$ cat src/rtl/toothless_lsu_ctrl.sv
`timescale 1ns/1ps
`default_nettype none
// ============================================================================
// Module   : toothless_lsu_ctrl
// Purpose  : Load/store sequencer between the EX stage and the data-memory
//            bus (req/gnt/rvalid). It handles one load or store at a time and
//            stalls the core while that op is in flight. It formats byte
//            enables and store data, and it sign- or zero-extends load data
//            for the RF write port (RF_WP_A_SEL_LSU).
// Revision : 1.0 - initial release
// ----------------------------------------------------------------------------
// Parameters
//   TIMEOUT_CYCLES : maximum number of cycles spent in REQ+RESP before the op
//                    is aborted with an error; 0 disables the timeout
//   CNT_WIDTH      : width of the timeout counter (must hold TIMEOUT_CYCLES)
// Ports
//   clk_i, rst_i          : clock, asynchronous active-high reset
//   req_i                 : EX holds a load/store (level, held while busy_o)
//   we_i / size_i /
//   unsigned_i            : store flag, access size (funct3[1:0]), zero-extend
//   addr_i / wdata_i      : effective address, store data (rs2)
//   busy_o                : pipeline stall request
//   done_o                : 1-cycle completion pulse, rdata_o/err_o valid
//   rdata_o / err_o       : extended load data / bus error, timeout, misalign
//   data_*                : data-memory bus master interface
// Configuration
//   TOOTHLESS_LSU_MISALIGN_EXC_EN : when defined, a misaligned half or word
//     access completes at once with err_o set and issues no bus request.
//     When undefined, the low address bits that the access size does not use
//     are dropped.
// ============================================================================
module toothless_lsu_ctrl #(
  parameter int unsigned TIMEOUT_CYCLES = 255,
  parameter int unsigned CNT_WIDTH      = 8
) (
  input  logic        clk_i,
  input  logic        rst_i,
  input  logic        req_i,
  input  logic        we_i,
  input  logic [1:0]  size_i,
  input  logic        unsigned_i,
  input  logic [31:0] addr_i,
  input  logic [31:0] wdata_i,
  output logic        busy_o,
  output logic        done_o,
  output logic [31:0] rdata_o,
  output logic        err_o,
  output logic        data_req_o,
  input  logic        data_gnt_i,
  output logic [31:0] data_addr_o,
  output logic        data_we_o,
  output logic [3:0]  data_be_o,
  output logic [31:0] data_wdata_o,
  input  logic        data_rvalid_i,
  input  logic [31:0] data_rdata_i,
  input  logic        data_err_i
);

  typedef enum logic [1:0] {
    ST_IDLE = 2'd0,
    ST_REQ  = 2'd1,
    ST_RESP = 2'd2
  } state_e;

  // Counter value seen during the last cycle allowed in REQ/RESP.
  localparam logic [CNT_WIDTH-1:0] TO_LAST =
    CNT_WIDTH'((TIMEOUT_CYCLES == 0) ? 0 : TIMEOUT_CYCLES - 1);

  state_e                state_q;
  logic [CNT_WIDTH-1:0]  cnt_q;
  logic [1:0]            size_q;
  logic                  unsigned_q;
  logic [1:0]            off_q;        // captured addr[1:0]
  logic                  data_req_q;
  logic [31:0]           data_addr_q;
  logic                  data_we_q;    // also the captured store flag
  logic [3:0]            data_be_q;
  logic [31:0]           data_wdata_q;
  logic                  done_q;
  logic                  err_q;
  logic [31:0]           rdata_q;

  logic                  accept;
  logic                  misalign;
  logic                  timeout_hit;
  logic [CNT_WIDTH-1:0]  cnt_d;
  logic [3:0]            be_d;
  logic [31:0]           wdata_d;
  logic [1:0]            ld_off;
  logic [31:0]           ld_shift;
  logic [31:0]           load_d;

  // done_q blocks acceptance so the op that just completed (req_i is still
  // high in the done cycle) is not accepted a second time.
  assign accept = (state_q == ST_IDLE) & req_i & ~done_q;
  assign busy_o = (state_q != ST_IDLE) | (req_i & ~done_q);

`ifdef TOOTHLESS_LSU_MISALIGN_EXC_EN
  assign misalign = ((size_i == 2'b01) & addr_i[0]) |
                    (size_i[1] & (addr_i[1:0] != 2'b00));
`else
  assign misalign = 1'b0;
`endif

  assign timeout_hit = (TIMEOUT_CYCLES != 0) && (cnt_q >= TO_LAST);
  // The counter saturates so that a late grant cannot wrap it.
  assign cnt_d       = (&cnt_q) ? cnt_q : cnt_q + CNT_WIDTH'(1);

  // Store formatting: replicate the store data across all lanes so that the
  // byte enables alone select the target bytes.
  always_comb begin
    be_d    = 4'b0000;
    wdata_d = 32'h0;
    unique case (size_i)
      2'b00: begin
        be_d    = 4'b0001 << addr_i[1:0];
        wdata_d = {4{wdata_i[7:0]}};
      end
      2'b01: begin
        be_d    = addr_i[1] ? 4'b1100 : 4'b0011;
        wdata_d = {2{wdata_i[15:0]}};
      end
      default: begin
        be_d    = 4'b1111;
        wdata_d = wdata_i;
      end
    endcase
  end

  // Load extraction: move the addressed lane down to bit 0, then extend it.
  always_comb begin
    ld_off = 2'b00;
    unique case (size_q)
      2'b00:   ld_off = off_q;
      2'b01:   ld_off = {off_q[1], 1'b0};
      default: ld_off = 2'b00;
    endcase
  end

  assign ld_shift = data_rdata_i >> {ld_off, 3'b000};

  always_comb begin
    load_d = ld_shift;
    unique case (size_q)
      2'b00:   load_d = {{24{~unsigned_q & ld_shift[7]}},  ld_shift[7:0]};
      2'b01:   load_d = {{16{~unsigned_q & ld_shift[15]}}, ld_shift[15:0]};
      default: load_d = ld_shift;
    endcase
  end

  always_ff @(posedge clk_i or posedge rst_i) begin
    if (rst_i) begin
      state_q      <= ST_IDLE;
      cnt_q        <= '0;
      size_q       <= 2'b00;
      unsigned_q   <= 1'b0;
      off_q        <= 2'b00;
      data_req_q   <= 1'b0;
      data_addr_q  <= 32'h0;
      data_we_q    <= 1'b0;
      data_be_q    <= 4'b0000;
      data_wdata_q <= 32'h0;
      done_q       <= 1'b0;
      err_q        <= 1'b0;
      rdata_q      <= 32'h0;
    end else begin
      // Completion outputs are a single-cycle pulse.
      done_q  <= 1'b0;
      err_q   <= 1'b0;
      rdata_q <= 32'h0;

      unique case (state_q)
        ST_IDLE: begin
          if (accept) begin
            size_q     <= size_i;
            unsigned_q <= unsigned_i;
            off_q      <= addr_i[1:0];
            data_we_q  <= we_i;
            cnt_q      <= '0;
            if (misalign) begin
              done_q <= 1'b1;
              err_q  <= 1'b1;
            end else begin
              state_q      <= ST_REQ;
              data_req_q   <= 1'b1;
              data_addr_q  <= {addr_i[31:2], 2'b00};
              data_be_q    <= be_d;
              data_wdata_q <= wdata_d;
            end
          end
        end

        ST_REQ: begin
          cnt_q <= cnt_d;
          // A grant in the timeout cycle still completes the handshake.
          if (data_gnt_i) begin
            state_q    <= ST_RESP;
            data_req_q <= 1'b0;
          end else if (timeout_hit) begin
            state_q    <= ST_IDLE;
            data_req_q <= 1'b0;
            done_q     <= 1'b1;
            err_q      <= 1'b1;
          end
        end

        ST_RESP: begin
          cnt_q <= cnt_d;
          if (data_rvalid_i) begin
            state_q <= ST_IDLE;
            done_q  <= 1'b1;
            err_q   <= data_err_i;
            rdata_q <= (data_we_q | data_err_i) ? 32'h0 : load_d;
          end else if (timeout_hit) begin
            state_q <= ST_IDLE;
            done_q  <= 1'b1;
            err_q   <= 1'b1;
          end
        end

        default: begin
          state_q    <= ST_IDLE;
          data_req_q <= 1'b0;
        end
      endcase
    end
  end

  assign done_o       = done_q;
  assign err_o        = err_q;
  assign rdata_o      = rdata_q;
  assign data_req_o   = data_req_q;
  assign data_addr_o  = data_addr_q;
  assign data_we_o    = data_we_q;
  assign data_be_o    = data_be_q;
  assign data_wdata_o = data_wdata_q;

endmodule

`default_nettype wire

$ cat config.mk
export PLATFORM = ihp-sg13g2
export DESIGN_NAME = toothless_lsu_ctrl
export DESIGN_NICKNAME = d
export VERILOG_FILES = /design/src/rtl/toothless_lsu_ctrl.sv
export SDC_FILE = /design/constraint.sdc
export NUM_CORES = 1
export LEC_CHECK = 0
export BUFFER_PORTS_ARGS = -buffer_cell sg13g2_buf_2
export CORE_MARGIN = 20
export CORE_UTILIZATION = 45
export CTS_CLUSTER_DIAMETER = 30
export DETAILED_ROUTE_END_ITERATION = 8
export PLACE_DENSITY = 0.8
export RECOVER_POWER = 25
export SLEW_MARGIN = 30
export SYNTH_ARGS = -nofsm -noshare
export SYNTH_HDL_FRONTEND = slang
export SYNTH_SLANG_ARGS = --single-unit
$ cat constraint.sdc
create_clock -name clk_i -period 3.62 [get_ports clk_i]
set_input_delay 1.086 -clock clk_i [delete_from_list [all_inputs] [get_ports clk_i]]
set_output_delay 1.086 -clock clk_i [all_outputs]
set_load 0.03 [all_outputs]
$ cat ihp-sg13g2_excerpts/config.mk
# Some lines of ihp-sg13g2/config.mk
# The design's config.mk overrides what is set with ?=.
export DONT_USE_CELLS += \
sg13g2_lgcp_1 \
sg13g2_sighold \
sg13g2_slgcp_1 \
sg13g2_dfrbp_2
export MIN_ROUTING_LAYER    ?= Metal2
export MAX_ROUTING_LAYER    ?= Metal5
$ cat ihp-sg13g2_excerpts/tech.lef
# Some lines of ihp-sg13g2/lef/sg13g2_tech.lef
LAYER Metal2
  TYPE ROUTING ;
  DIRECTION VERTICAL ;
  PITCH 0.48 ;
  WIDTH 0.20 ;
END Metal2
LAYER Metal3
  TYPE ROUTING ;
  DIRECTION HORIZONTAL ;
  PITCH 0.42 ;
  WIDTH 0.20 ;
END Metal3
LAYER Metal4
  TYPE ROUTING ;
  DIRECTION VERTICAL ;
  PITCH 0.48 ;
  WIDTH 0.20 ;
END Metal4
LAYER Metal5
  TYPE ROUTING ;
  DIRECTION HORIZONTAL ;
  PITCH 0.42 ;
  WIDTH 0.20 ;
END Metal5
# Some lines of ihp-sg13g2/lef/sg13g2_stdcell.lef
SITE CoreSite
  CLASS CORE ;
  SIZE 0.48 BY 3.78 ;
END CoreSite
$ cat ihp-sg13g2_excerpts/setRC.tcl
# Some lines of ihp-sg13g2/setRC.tcl
# kohm/um and pF/um, for estimates until the routed wires are extracted.
set_layer_rc -layer Metal2 -resistance 2.53519E-03 -capacitance 1.69121E-04
set_layer_rc -layer Metal3 -resistance 1.54329E-03 -capacitance 1.82832E-04
set_layer_rc -layer Metal4 -resistance 6.31424E-04 -capacitance 1.66454E-04
set_layer_rc -layer Metal5 -resistance 6.84051E-04 -capacitance 8.57431E-05
set_wire_rc -signal -resistance 2.07259E-03 -capacitance 1.73072E-04
set_wire_rc -clock -resistance 2.48603E-03 -capacitance 1.44812E-04
$ cat ihp-sg13g2_excerpts/cells.lib
/* An excerpt, not the whole library; the values are those that the flow read. It holds, for a
   selection of cell families, the type with the most instances after synthesis of the first run.
   Some cells of the worst setup path after layout of the first run are included. Some of that
   path's arcs have their delay table, with only the index points near the path's slews and loads.
   Further tables are examples, with their first few index points only. Other cells, attributes and
   tables are omitted. */
/* ihp-sg13g2/lib/sg13g2_stdcell_typ_1p20V_25C.lib */
library (sg13g2_stdcell_typ_1p20V_25C) {
  delay_model : table_lookup;
  capacitive_load_unit (1,pf);
  leakage_power_unit : "1pW";
  time_unit : "1ns";
  voltage_unit : "1V";
  nom_temperature : 25;
  nom_voltage : 1.2;
  operating_conditions (sg13g2_stdcell_typ_1p20V_25C) {
    process : 1;
    temperature : 25;
    voltage : 1.2;
  }
  power_lut_template (POWER_7x7ds1) {
    variable_1 : input_transition_time;
    variable_2 : total_output_net_capacitance;
  }
  lu_table_template (TIMING_DELAY_7x7ds1) {
    variable_1 : input_net_transition;
    variable_2 : total_output_net_capacitance;
  }
  power_lut_template (passive_POWER_7x1ds1) {
    variable_1 : input_transition_time;
  }
  cell (sg13g2_buf_1) {
    area : 7.2576;
    pin (X) {
      direction : "output";
      function : "A";
      timing () {
        related_pin : "A";
        timing_sense : positive_unate;
        timing_type : combinational;
        cell_rise (TIMING_DELAY_7x7ds1) {
          index_1 ("0.0186, 0.0966");
          index_2 ("0.001, 0.0234");
          values ( \
            "0.0497009, 0.115315", \
            "0.0829743, 0.149228" \
          );
        }
      }
    }
    pin (A) {
      direction : "input";
      capacitance : 0.00226339;
    }
  }
  cell (sg13g2_buf_2) {
    area : 9.072;
    pin (X) {
      direction : "output";
      function : "A";
      timing () {
        related_pin : "A";
        timing_sense : positive_unate;
        timing_type : combinational;
        cell_rise (TIMING_DELAY_7x7ds1) {
          index_1 ("0.0186, 0.0966");
          index_2 ("0.001, 0.0468, 0.078");
          values ( \
            "0.0560683, 0.126202, 0.169967", \
            "0.0935084, 0.164723, 0.20844" \
          );
        }
      }
    }
    pin (A) {
      direction : "input";
      capacitance : 0.00261926;
    }
  }
  cell (sg13g2_dfrbpq_1) {
    area : 48.9888;
    cell_leakage_power : 510.516;
    pin (Q) {
      direction : "output";
      function : "IQ";
    }
    pin (CLK) {
      direction : "input";
      capacitance : 0.00276968;
      internal_power () {
        rise_power (passive_POWER_7x1ds1) {
          index_1 ("0.0186, 0.0966");
          values ( \
            "0.0110468, 0.0106605" \
          );
        }
      }
    }
    pin (D) {
      direction : "input";
      capacitance : 0.00141962;
    }
    pin (RESET_B) {
      direction : "input";
      capacitance : 0.00508666;
    }
    ff (IQ,IQN) {
      clear : "RESET_B'";
      clocked_on : "CLK";
      next_state : "D";
    }
  }
  cell (sg13g2_mux2_1) {
    area : 18.144;
    cell_leakage_power : 246.339;
    pin (X) {
      direction : "output";
      function : "(!S*A0)+(S*A1)";
      internal_power () {
        related_pin : "S";
        rise_power (POWER_7x7ds1) {
          index_1 ("0.0186, 0.0966");
          index_2 ("0.001, 0.0234");
          values ( \
            "0.00907677, 0.00945737", \
            "0.00898543, 0.00934673" \
          );
        }
      }
    }
    pin (A0) {
      direction : "input";
      capacitance : 0.00278055;
    }
    pin (A1) {
      direction : "input";
      capacitance : 0.00288461;
    }
    pin (S) {
      direction : "input";
      capacitance : 0.00505031;
    }
  }
  cell (sg13g2_nand2_1) {
    area : 7.2576;
    cell_leakage_power : 81.2456;
    pin (Y) {
      direction : "output";
      function : "!(A*B)";
      timing () {
        related_pin : "A";
        timing_sense : negative_unate;
        timing_type : combinational;
        cell_rise (TIMING_DELAY_7x7ds1) {
          index_1 ("0.0186, 0.0966, 0.174");
          index_2 ("0.001, 0.0234");
          values ( \
            "0.022718, 0.0868603", \
            "0.0437056, 0.129513", \
            "0.0541793, 0.163308" \
          );
        }
      }
    }
    pin (A) {
      direction : "input";
      capacitance : 0.00288593;
    }
    pin (B) {
      direction : "input";
      capacitance : 0.00297812;
    }
  }
  cell (sg13g2_nand2b_1) {
    area : 9.072;
    pin (Y) {
      direction : "output";
      function : "!(!A_N*B)";
      timing () {
        related_pin : "B";
        timing_sense : negative_unate;
        timing_type : combinational;
        cell_fall (TIMING_DELAY_7x7ds1) {
          index_1 ("0.0186, 0.0966");
          index_2 ("0.0234, 0.039");
          values ( \
            "0.132506, 0.196462", \
            "0.167966, 0.232847" \
          );
        }
      }
    }
    pin (A_N) {
      direction : "input";
      capacitance : 0.00224218;
    }
    pin (B) {
      direction : "input";
      capacitance : 0.00302537;
    }
  }
  cell (sg13g2_o21ai_1) {
    area : 9.072;
    cell_leakage_power : 126.64;
    pin (Y) {
      direction : "output";
      function : "!((A1+A2)*B1)";
    }
    pin (A1) {
      direction : "input";
      capacitance : 0.00337155;
    }
    pin (A2) {
      direction : "input";
      capacitance : 0.0033406;
    }
    pin (B1) {
      direction : "input";
      capacitance : 0.00320963;
    }
  }
}
# Use of the excerpt's cells after synthesis of the first run

Instances and area:

| cell type                     | count | area of all instances (µm²) |
|---|---|---|
| dfrbpq_1                      | 117   | 5731.7 |
| nand2_1                       | 58    | 420.9 |
| mux2_1                        | 52    | 943.5 |
| o21ai_1                       | 44    | 399.2 |
| buf_1                         | 22    | 159.7 |
| nand2b_1                      | 15    | 136.1 |
| buf_2                         | 7     | 63.5 |
| types not in the excerpt (23) | 181   | 2008.2 |
| all cells                     | 496   | 9862.8 |

# Worst setup path after layout of the first run, arc by arc

Loads are pin plus wire capacitance. Wire resistance can move a delay away from a plain table lookup.

Path kind: input-to-output
Input arrival: 1.0860 ns

Arcs:

| cell type | pins   | edge in and out | wire delay to the input (ns) | input transition (ns) | fanout | output load (pF) | cell delay (ns) | output arrival (ns) |
|---|---|---|---|---|---|---|---|---|
| buf_1     | A to X | rise to rise    | 0.0001                       | 0.0002                | 1      | 0.0044           | 0.0519          | 1.1379 |
| nand2b_1  | B to Y | rise to fall    | 0.0000                       | 0.0268                | 7      | 0.0284           | 0.1564          | 1.2944 |
| nand2_1   | A to Y | fall to rise    | 0.0003                       | 0.1700                | 1      | 0.0038           | 0.0669          | 1.3615 |
| buf_2     | A to X | rise to rise    | 0.0000                       | 0.0527                | 1      | 0.0334           | 0.1221          | 1.4836 |

Arrival time: 1.4841 ns
Data required time: 2.5340 ns
Slack: 1.0499 ns

==> results by group, run 1 <==
Detailed routing
  – Number of remaining DRC errors: 0
  – Vias: 4,578
  – Routed wire per std cell: 29.7 um
  – Via density: 5.86
  – Post-route ant nets: 0
  – Total routed wirelength: 23.2 mm
  – Detailed Routing Iterations Pass 1: 4
  – Initial drt markers: 301

Critical path
  – Crit Path Class: in2out
  – Worst setup SP type: input port
  – Worst Setup End Kind: output port
  – Crit-path max FO: 7
  – Data required, critical path: 2.53 ns
  – WP data arrival: 1.48 ns

Timing
  – RSZ-0062 raised after global routing: no
  – Fin crit share: 71.0%
  – Hold Vio Cnt, Final: 0
  – Max-fanout violation count: 1
  – Clock skew: 0.0105 ns
  – Post-layout min period: 2.57 ns
  – Fin. max-slew vios: 0
  – Endpoints failing setup: 0
  – Setup TNS: 0 ns
  – Rel. slew slack: 83.8%
  – Pin slew with the least headroom to its limit: 0.406 ns
  – Worst Hold Slack: 0.280 ns
  – Max Freq: 0.389 GHz

CTS
  – Num CTS Buffers: 49
  – Post-CTS Resized: 0
  – H-Tree Depth: 5
  – TritonCTS clock tree: done
  – Worst-path clk slew: 0.02 ns
  – Clk buf depth: 3
  – Post CTS Setup Buffer Count: 0
  – Hold-fix buffer count after cts: 0
  – Clk Latency, worst-skew pair: 0.37 ns
  – TritonCTS Sinks: 117
  – CTS root buffer: buf_8

Synth
  – Combinational family with the most area after synthesis: simple AND/OR/NAND/NOR gates
  – Post-synthesis mux area share: 12.3%
  – Synthesis Warnings: 1
  – Sequential area share after synthesis: 58.1%
  – Simple-Gate Fraction of Synth Area: 14.5%
  – Post-synthesis cell area: 9860 um^2
  – Cells after synthesis: 496
  – Count of cell types in the netlist: 30
  – Complex-gate fraction of the synthesized area: 9.43%
  – #FFs+latches synth: 117
  – Xor/xnor share of the synthesized area: 0.147%
  – Syn Area/Cell: 19.9 um^2

Power and ir drop
  – Leak pwr: 613 nW
  – Cell internal pwr: 0.00431 W
  – Clock Power Share: 31.2%
  – Comb power frac: 25.4%
  – Max VDD drop: 0.00509 V
  – Register share of total power: 43.3%
  – Net Sw Frac: 26.2%
  – P per Cell Area: 441 nW/um^2
  – Psw: 0.00153 W

Final layout
  – Nets: 878
  – Filler cell count in the final layout: 1,039
  – Area growth, synth to finish: 34.3%
  – Fin cells: 781
  – Finished Cell Area: 13,200 um^2
  – Share of post-route cells with drive strength above 1: 33.3%
  – Final Util: 62.4%
  – # diodes: 0

Die
  – CORE AREA: 21,200 um^2
  – N_taps: 0
  – Starting Density: 46.4%
  – Die Height: 188 um
  – I/O pin cnt: 211
  – Horiz. Die Dim: 188 um
  – Die area: 35,400 um^2
  – Cell row count: 38

Status
  – Status: finished with violations
  – Violated checks: fanout limit

Placed design
  – Port buffer count: 208
  – GPL Wtd Cong: 0.614
  – Post-DP Area: 11,700 um^2
  – HPWL after DPL: 18.5 mm
  – DP Cell Count: 721

Global route
  – Initial antenna violation count: 0
  – Total Routing Usage GR: 8.70%
  – Total gr overflow: 0
  – Largest net degree at the start of global routing: 17
  – Vias in the first global route: 4,875
  – First-pass GRT wire length: 34.9 mm

Flow run
  – Max Cap Viol: 0

Worst hold path
  – Min-Delay Path Class: reg2reg
==> cells in the final DEF, fill, tap and decap left out, types with 19 or more instances in the layout <==
cell / Yosys / final
buf_2: 7 / 204
dfrbpq_1: 117 / 117
buf_1: 22 / 59
nand2_1: 58 / 58
mux2_1: 52 / 52
o21ai_1: 44 / 44
a21oi_1: 41 / 41
buf_8: 1 / 33
nor2b_1: 24 / 24
inv_1: 12 / 23
nand3_1: 22 / 22
nor2_1: 19 / 19
==> stage by stage <==
step / total power (W) / setup WS, ns
after floorplan: 0.00355 / 0.321
after global placement: 0.00399 / 1.06
after detailed placement: 0.00404 / 1.04
after CTS: 0.00588 / 1.04
after global routing: 0.00607 / 0.995
final: 0.00584 / 1.05
==> worst max-delay path, stage by stage <==
cell      delay, ns
buf_1          0.05
nand2b_1       0.16
nand2_1        0.07
buf_2          0.12
==> final timing paths <==
| path | startpoint | to | slack (ns) | cells after the start |
|---|---|---|---|---|
| max reg2reg | state_q[1] | data_addr_o[30] | 1.92 | 6 |
| max in group asynchronous | rst_i | data_wdata_o[30] | 1.74 | 5 |
| min in group asynchronous | rst_i | cnt_q[3] | 1.10 | 2 |
| min reg2reg | data_wdata_o[27] | data_wdata_o[27] | 0.28 | 2 |
| max | req_i | busy_o | 1.05 | 4 |
| min | data_wdata_o[27] | data_wdata_o[27] | 0.28 | 2 |
==> final cells by class <==
| cell class | instances | area [um^2] | area share [%] |
|---|---|---|---|
| inverters | 12 | 65.3 | 0.493 |
| repair buffers | 263 | 2280 | 17.2 |
| multi-input cells | 327 | 3590 | 27.1 |
| clock inverters | 11 | 59.9 | 0.452 |
| clock buffers | 49 | 1500 | 11.4 |
| tie cells | 2 | 14.5 | 0.110 |
| flip-flops and latches | 117 | 5730 | 43.3 |
==> cells in the mapped netlist <==
cell type | instances | area share (%)
dfrbpq_1 | 117 | 58
nand2_1 | 58 | 4.3
mux2_1 | 52 | 9.6
o21ai_1 | 44 | 4.0
a21oi_1 | 41 | 3.8
nor2b_1 | 24 | 2.2
buf_1 | 22 | 1.6
nand3_1 | 22 | 2.0
nor2_1 | 19 | 1.4
nand2b_1 | 15 | 1.4
inv_1 | 12 | 0.66
and2_1 | 10 | 0.92
a22oi_1 | 8 | 0.88
buf_2 | 7 | 0.64
mux4_1 | 7 | 2.7
buf_4 | 6 | 0.88
a221oi_1 | 4 | 0.59
nor3_1 | 4 | 0.37
or2_1 | 4 | 0.37
buf_16 | 3 | 1.4
nand3b_1 | 3 | 0.39
nor2_2 | 3 | 0.33
and4_1 | 2 | 0.29
nand4_1 | 2 | 0.22
nor2b_2 | 2 | 0.26
a21oi_2 | 1 | 0.15
buf_8 | 1 | 0.24
nand2_2 | 1 | 0.11
tielo | 1 | 0.074
xnor2_1 | 1 | 0.15
==> layer usage <==
metal / wire length, um / vias up / part of all wire (%) / GRT usage (%)
Metal1: - / 2368 / - / -
Metal2: 11800 / 2111 / 51 / 21.0
Metal3: 10900 / 99 / 47 / 14.4
Metal4: 441 / 0 / 1.9 / 0.151
Metal5: 0 / - / 0 / 0
==> logic make-up (layout without fill, tap and decap cells) <==
kind of cell    after synthesis  count (layout)
compound gates               98              98
simple gates                169             169
buf+inv                      51             335
mux                          59              59
xor+xnor                      1               1
flops                       117             117
other cells                   1               2
==> power groups by stage <==
stage / clock [W] / sequential, W / combinational [W]
floorplan: 0 / 0.00285 / 0.000698
global placement: 0 / 0.00253 / 0.00146
detailed placement: 0 / 0.00254 / 0.00149
CTS: 0.00185 / 0.00254 / 0.00150
global route: 0.00191 / 0.00257 / 0.00159
finish: 0.00183 / 0.00253 / 0.00149
==> state kept, by name, summed over array words and instances (netlist names) <==
name,flops
cnt_q,8
rdata_o,32
data_we_o,1
data_addr_o,30
done_o,1
data_wdata_o,32
unsigned_q,1
size_q,2
data_be_o,4
data_req_o,1
err_o,1
state_q,2
off_q,2
Power figures use the tool's default switching activity.
==> inputs of run 2 (changes only) <==
- ABC_AREA: not set -> 1
- clock period: 3.62 -> 2.45 ns (I/O delays scaled with it)
==> results by group, run 2 <==
Placed design
  – Port buffer count: 208 (unchanged)
  – HPWL after DPL: 18.7 mm (was 18.5 mm)
  – GPL Wtd Cong: 0.614 (about the same)
  – Setup WS pre-CTS: 0.689 ns (was 1.04 ns)

Synth
  – Dominant cell type by area after synthesis: dfrbpq_1 (unchanged)
  – Post-synthesis cell area: 9960 um^2 (was 9860 um^2)
  – Ranking of synthesized cells by instance count: dfrbpq_1 (117), nand2_1 (114), inv_1 (59) (was dfrbpq_1 (117), nand2_1 (58), mux2_1 (52))
  – #FFs+latches synth: 117 (unchanged)
  – Sequential area share after synthesis: 57.6% (was 58.1%)
  – Synthesis Warnings: 1 (unchanged)
  – Post-synth top flop: dfrbpq_1 (unchanged)
  – Top cells by area, synth: dfrbpq_1 (58%), nand2_1 (8.3%), mux2_1 (7.3%) (was dfrbpq_1 (58%), mux2_1 (9.6%), nand2_1 (4.3%))
  – Syn Area/Cell: 17.3 um^2 (was 19.9 um^2)
  – Count leader, synth: dfrbpq_1 (unchanged)
  – Cells after synthesis: 577 (was 496)
  – Yosys top cell area share: 57.6% (was 58.1%)
  – Count of cell types in the netlist: 27 (was 30)

Die
  – Starting Density: 46.7% (was 46.4%)
  – I/O pin cnt: 211 (unchanged)
  – Cell row count: 38 (unchanged)
  – Die Height: 189 um (was 188 um)
  – N_taps: 0 (unchanged)
  – CORE AREA: 21,300 um^2 (was 21,200 um^2)
  – Die area: 35,600 um^2 (was 35,400 um^2)
  – Horiz. Die Dim: 189 um (was 188 um)

Power and ir drop
  – Psw: 0.00238 W (was 0.00153 W)
  – Leak pwr: 595 nW (was 613 nW)
  – Register share of total power: 42.7% (was 43.3%)
  – P per Cell Area: 642 nW/um^2 (was 441 nW/um^2)
  – Comb power frac: 26.3% (was 25.4%)
  – Max VDD drop: 0.0124 V (was 0.00509 V)
  – Net Sw Frac: 27.4% (was 26.2%)
  – Clock Power Share: 31.1% (was 31.2%)
  – Cell internal pwr: 0.00631 W (was 0.00431 W)

Status
  – Status: finished with violations (unchanged)
  – Violated checks: fanout limit (unchanged)

Detailed routing
  – Number of remaining DRC errors: 0 (unchanged)
  – Via density: 5.53 (was 5.86)
  – Initial drt markers: 233 (was 301)
  – Total routed wirelength: 23.5 mm (was 23.2 mm)
  – Post-route ant nets: 0 (unchanged)
  – Max Used Layer: Metal5 (was Metal4)
  – Vias: 4,823 (was 4,578)
  – Routed wire per std cell: 26.9 um (was 29.7 um)
  – Metal3 routed WL: 12.0 mm (was 10.9 mm)
  – WL Metal4: 341 um (was 441 um)
  – DRT Metal2 WL: 11.2 mm (was 11.8 mm)
  – Detailed Routing Iterations Pass 1: 4 (unchanged)

Timing
  – Pin slew with the least headroom to its limit: 0.472 ns (was 0.406 ns)
  – Fin. max-slew vios: 0 (unchanged)
  – Worst Setup Slack, final: 0.454 ns (was 1.05 ns)
  – Endpoints failing setup: 0 (unchanged)
  – RSZ-0062 raised after global routing: no (unchanged)
  – Clock skew: 0.0141 ns (was 0.0105 ns)
  – Max-fanout violation count: 1 (unchanged)
  – Setup TNS: 0 ns (unchanged)
  – Hold Vio Cnt, Final: 0 (unchanged)
  – Fin crit share: 81.5%
  – Rel. slew slack: 81.2% (was 83.8%)
  – Post-layout min period: 2.00 ns
  – Max Freq: 0.501 GHz

CTS
  – TritonCTS clock tree: done (unchanged)
  – Hold-fix buffer count after cts: 0 (unchanged)
  – Worst-path clk slew: 0.02 ns (about the same)
  – Post-CTS Resized: 0 (unchanged)
  – Clk Latency, worst-skew pair: 0.36 ns (was 0.37 ns)
  – Num CTS Buffers: 49 (unchanged)
  – TritonCTS Sinks: 117 (unchanged)
  – Clk buf depth: 3 (unchanged)
  – Post CTS Setup Buffer Count: 0 (unchanged)
  – CTS root buffer: buf_8 (unchanged)
  – H-Tree Depth: 5 (unchanged)

Critical path
  – Crit Path Class: reg2out (was in2out)
  – WP data arrival: 1.26 ns (was 1.48 ns)
  – Crit-path max FO: 8 (was 7)
  – Worst setup SP type: flop (was input port)
  – Reg2reg setup slack: 0.92 ns (was 1.92 ns)
  – Worst Setup End Kind: output port (unchanged)
  – Data required, critical path: 1.71 ns (was 2.53 ns)

Final layout
  – Filler cell count in the final layout: 1,062 (was 1,039)
  – FF/Latch Area: 5730 um^2 (unchanged)
  – Area of the multi-input gates: 3590 um^2 (about the same)
  – Most frequent cells in the layout: buf_2 (209), dfrbpq_1 (117), nand2_1 (114) (was buf_2 (204), dfrbpq_1 (117), buf_1 (59))
  – Commonest non-fill, non-tap cell in the layout: buf_2 (unchanged)
  – Share of post-route cells with drive strength above 1: 31.7% (was 33.3%)
  – Nets: 969 (was 878)
  – Area growth, synth to finish: 35.9% (was 34.3%)
  – # diodes: 0 (unchanged)

Worst hold path
  – Min-Delay Path Class: reg2reg (unchanged)

Global route
  – Largest net degree at the start of global routing: 17 (unchanged)
  – Total gr overflow: 0 (unchanged)
  – First-pass GRT wire length: 35.3 mm (was 34.9 mm)
  – Total Routing Usage GR: 8.64% (was 8.70%)
  – Vias in the first global route: 5,019 (was 4,875)
  – Initial antenna violation count: 0 (unchanged)

Flow run
  – Max Cap Viol: 0 (unchanged)
run 2: power by group through the flow:
stage                     combinational, W  sequential [W]  clock [W]
after floorplan                    0.00103         0.00419          0
after global placement             0.00224         0.00372          0
after detailed placement           0.00230         0.00372          0
after CTS                          0.00230         0.00372    0.00273
after global routing               0.00246         0.00377    0.00283
final                              0.00228         0.00371    0.00270
run 2: kinds of logic after synthesis:
kind of cell,share of synthesized area (%)
simple gates,17.9
buf+inv,6.23
xor+xnor,0.146
flops,57.6
compound gates,10.8
mux,7.29
other cells,0.0729
run 2: layout make-up:
| type | count | area share, % |
|---|---|---|
| clock inverters | 11 | 0.442 |
| clock buffers | 49 | 11.1 |
| flip-flops and latches | 117 | 42.3 |
| repair buffers | 264 | 17.0 |
| inverters | 61 | 2.48 |
| multi-input cells | 368 | 26.5 |
| tie cells | 2 | 0.107 |
run 2: routing by layer:
layer,vias up,global-route usage (%)
Metal2,2174,18.8
Metal3,78,16.0
Metal1,2568,-
Metal4,3,0
Metal5,-,0
run 2: worst paths after layout:
check / start / endpoint / depth (start not counted)
max: state_q[1] / busy_o / 4
min in group asynchronous: rst_i / data_addr_o[26] / 2
max in group asynchronous: rst_i / data_wdata_o[13] / 5
min reg2reg: data_wdata_o[18] / data_wdata_o[18] / 2
min: data_wdata_o[18] / data_wdata_o[18] / 2
max reg2reg: state_q[1] / data_addr_o[26] / 5
run 2: through the flow:
stage | hold slack [ns] | instances | area (um^2) | total power [W] | util (%)
after CTS | 0.292 | 872 | 13600 | 0.00875 | 63.6
after global placement | 0.279 | 812 | 12000 | 0.00597 | 56.3
after global routing | 0.309 | 872 | 13500 | 0.00906 | 63.5
final | 0.289 | 872 | 13500 | 0.00869 | 63.5
after detailed placement | 0.282 | 812 | 12000 | 0.00602 | 56.3
after floorplan | 0.268 | 578 | 9970 | 0.00522 | -
run 2: worst max-delay path, stage by stage, from the launching register on:
cell and delay (ns):
dfrbpq_1 0.20, nor2_1 0.31, inv_1 0.14, a21o_1 0.15, buf_2 0.12
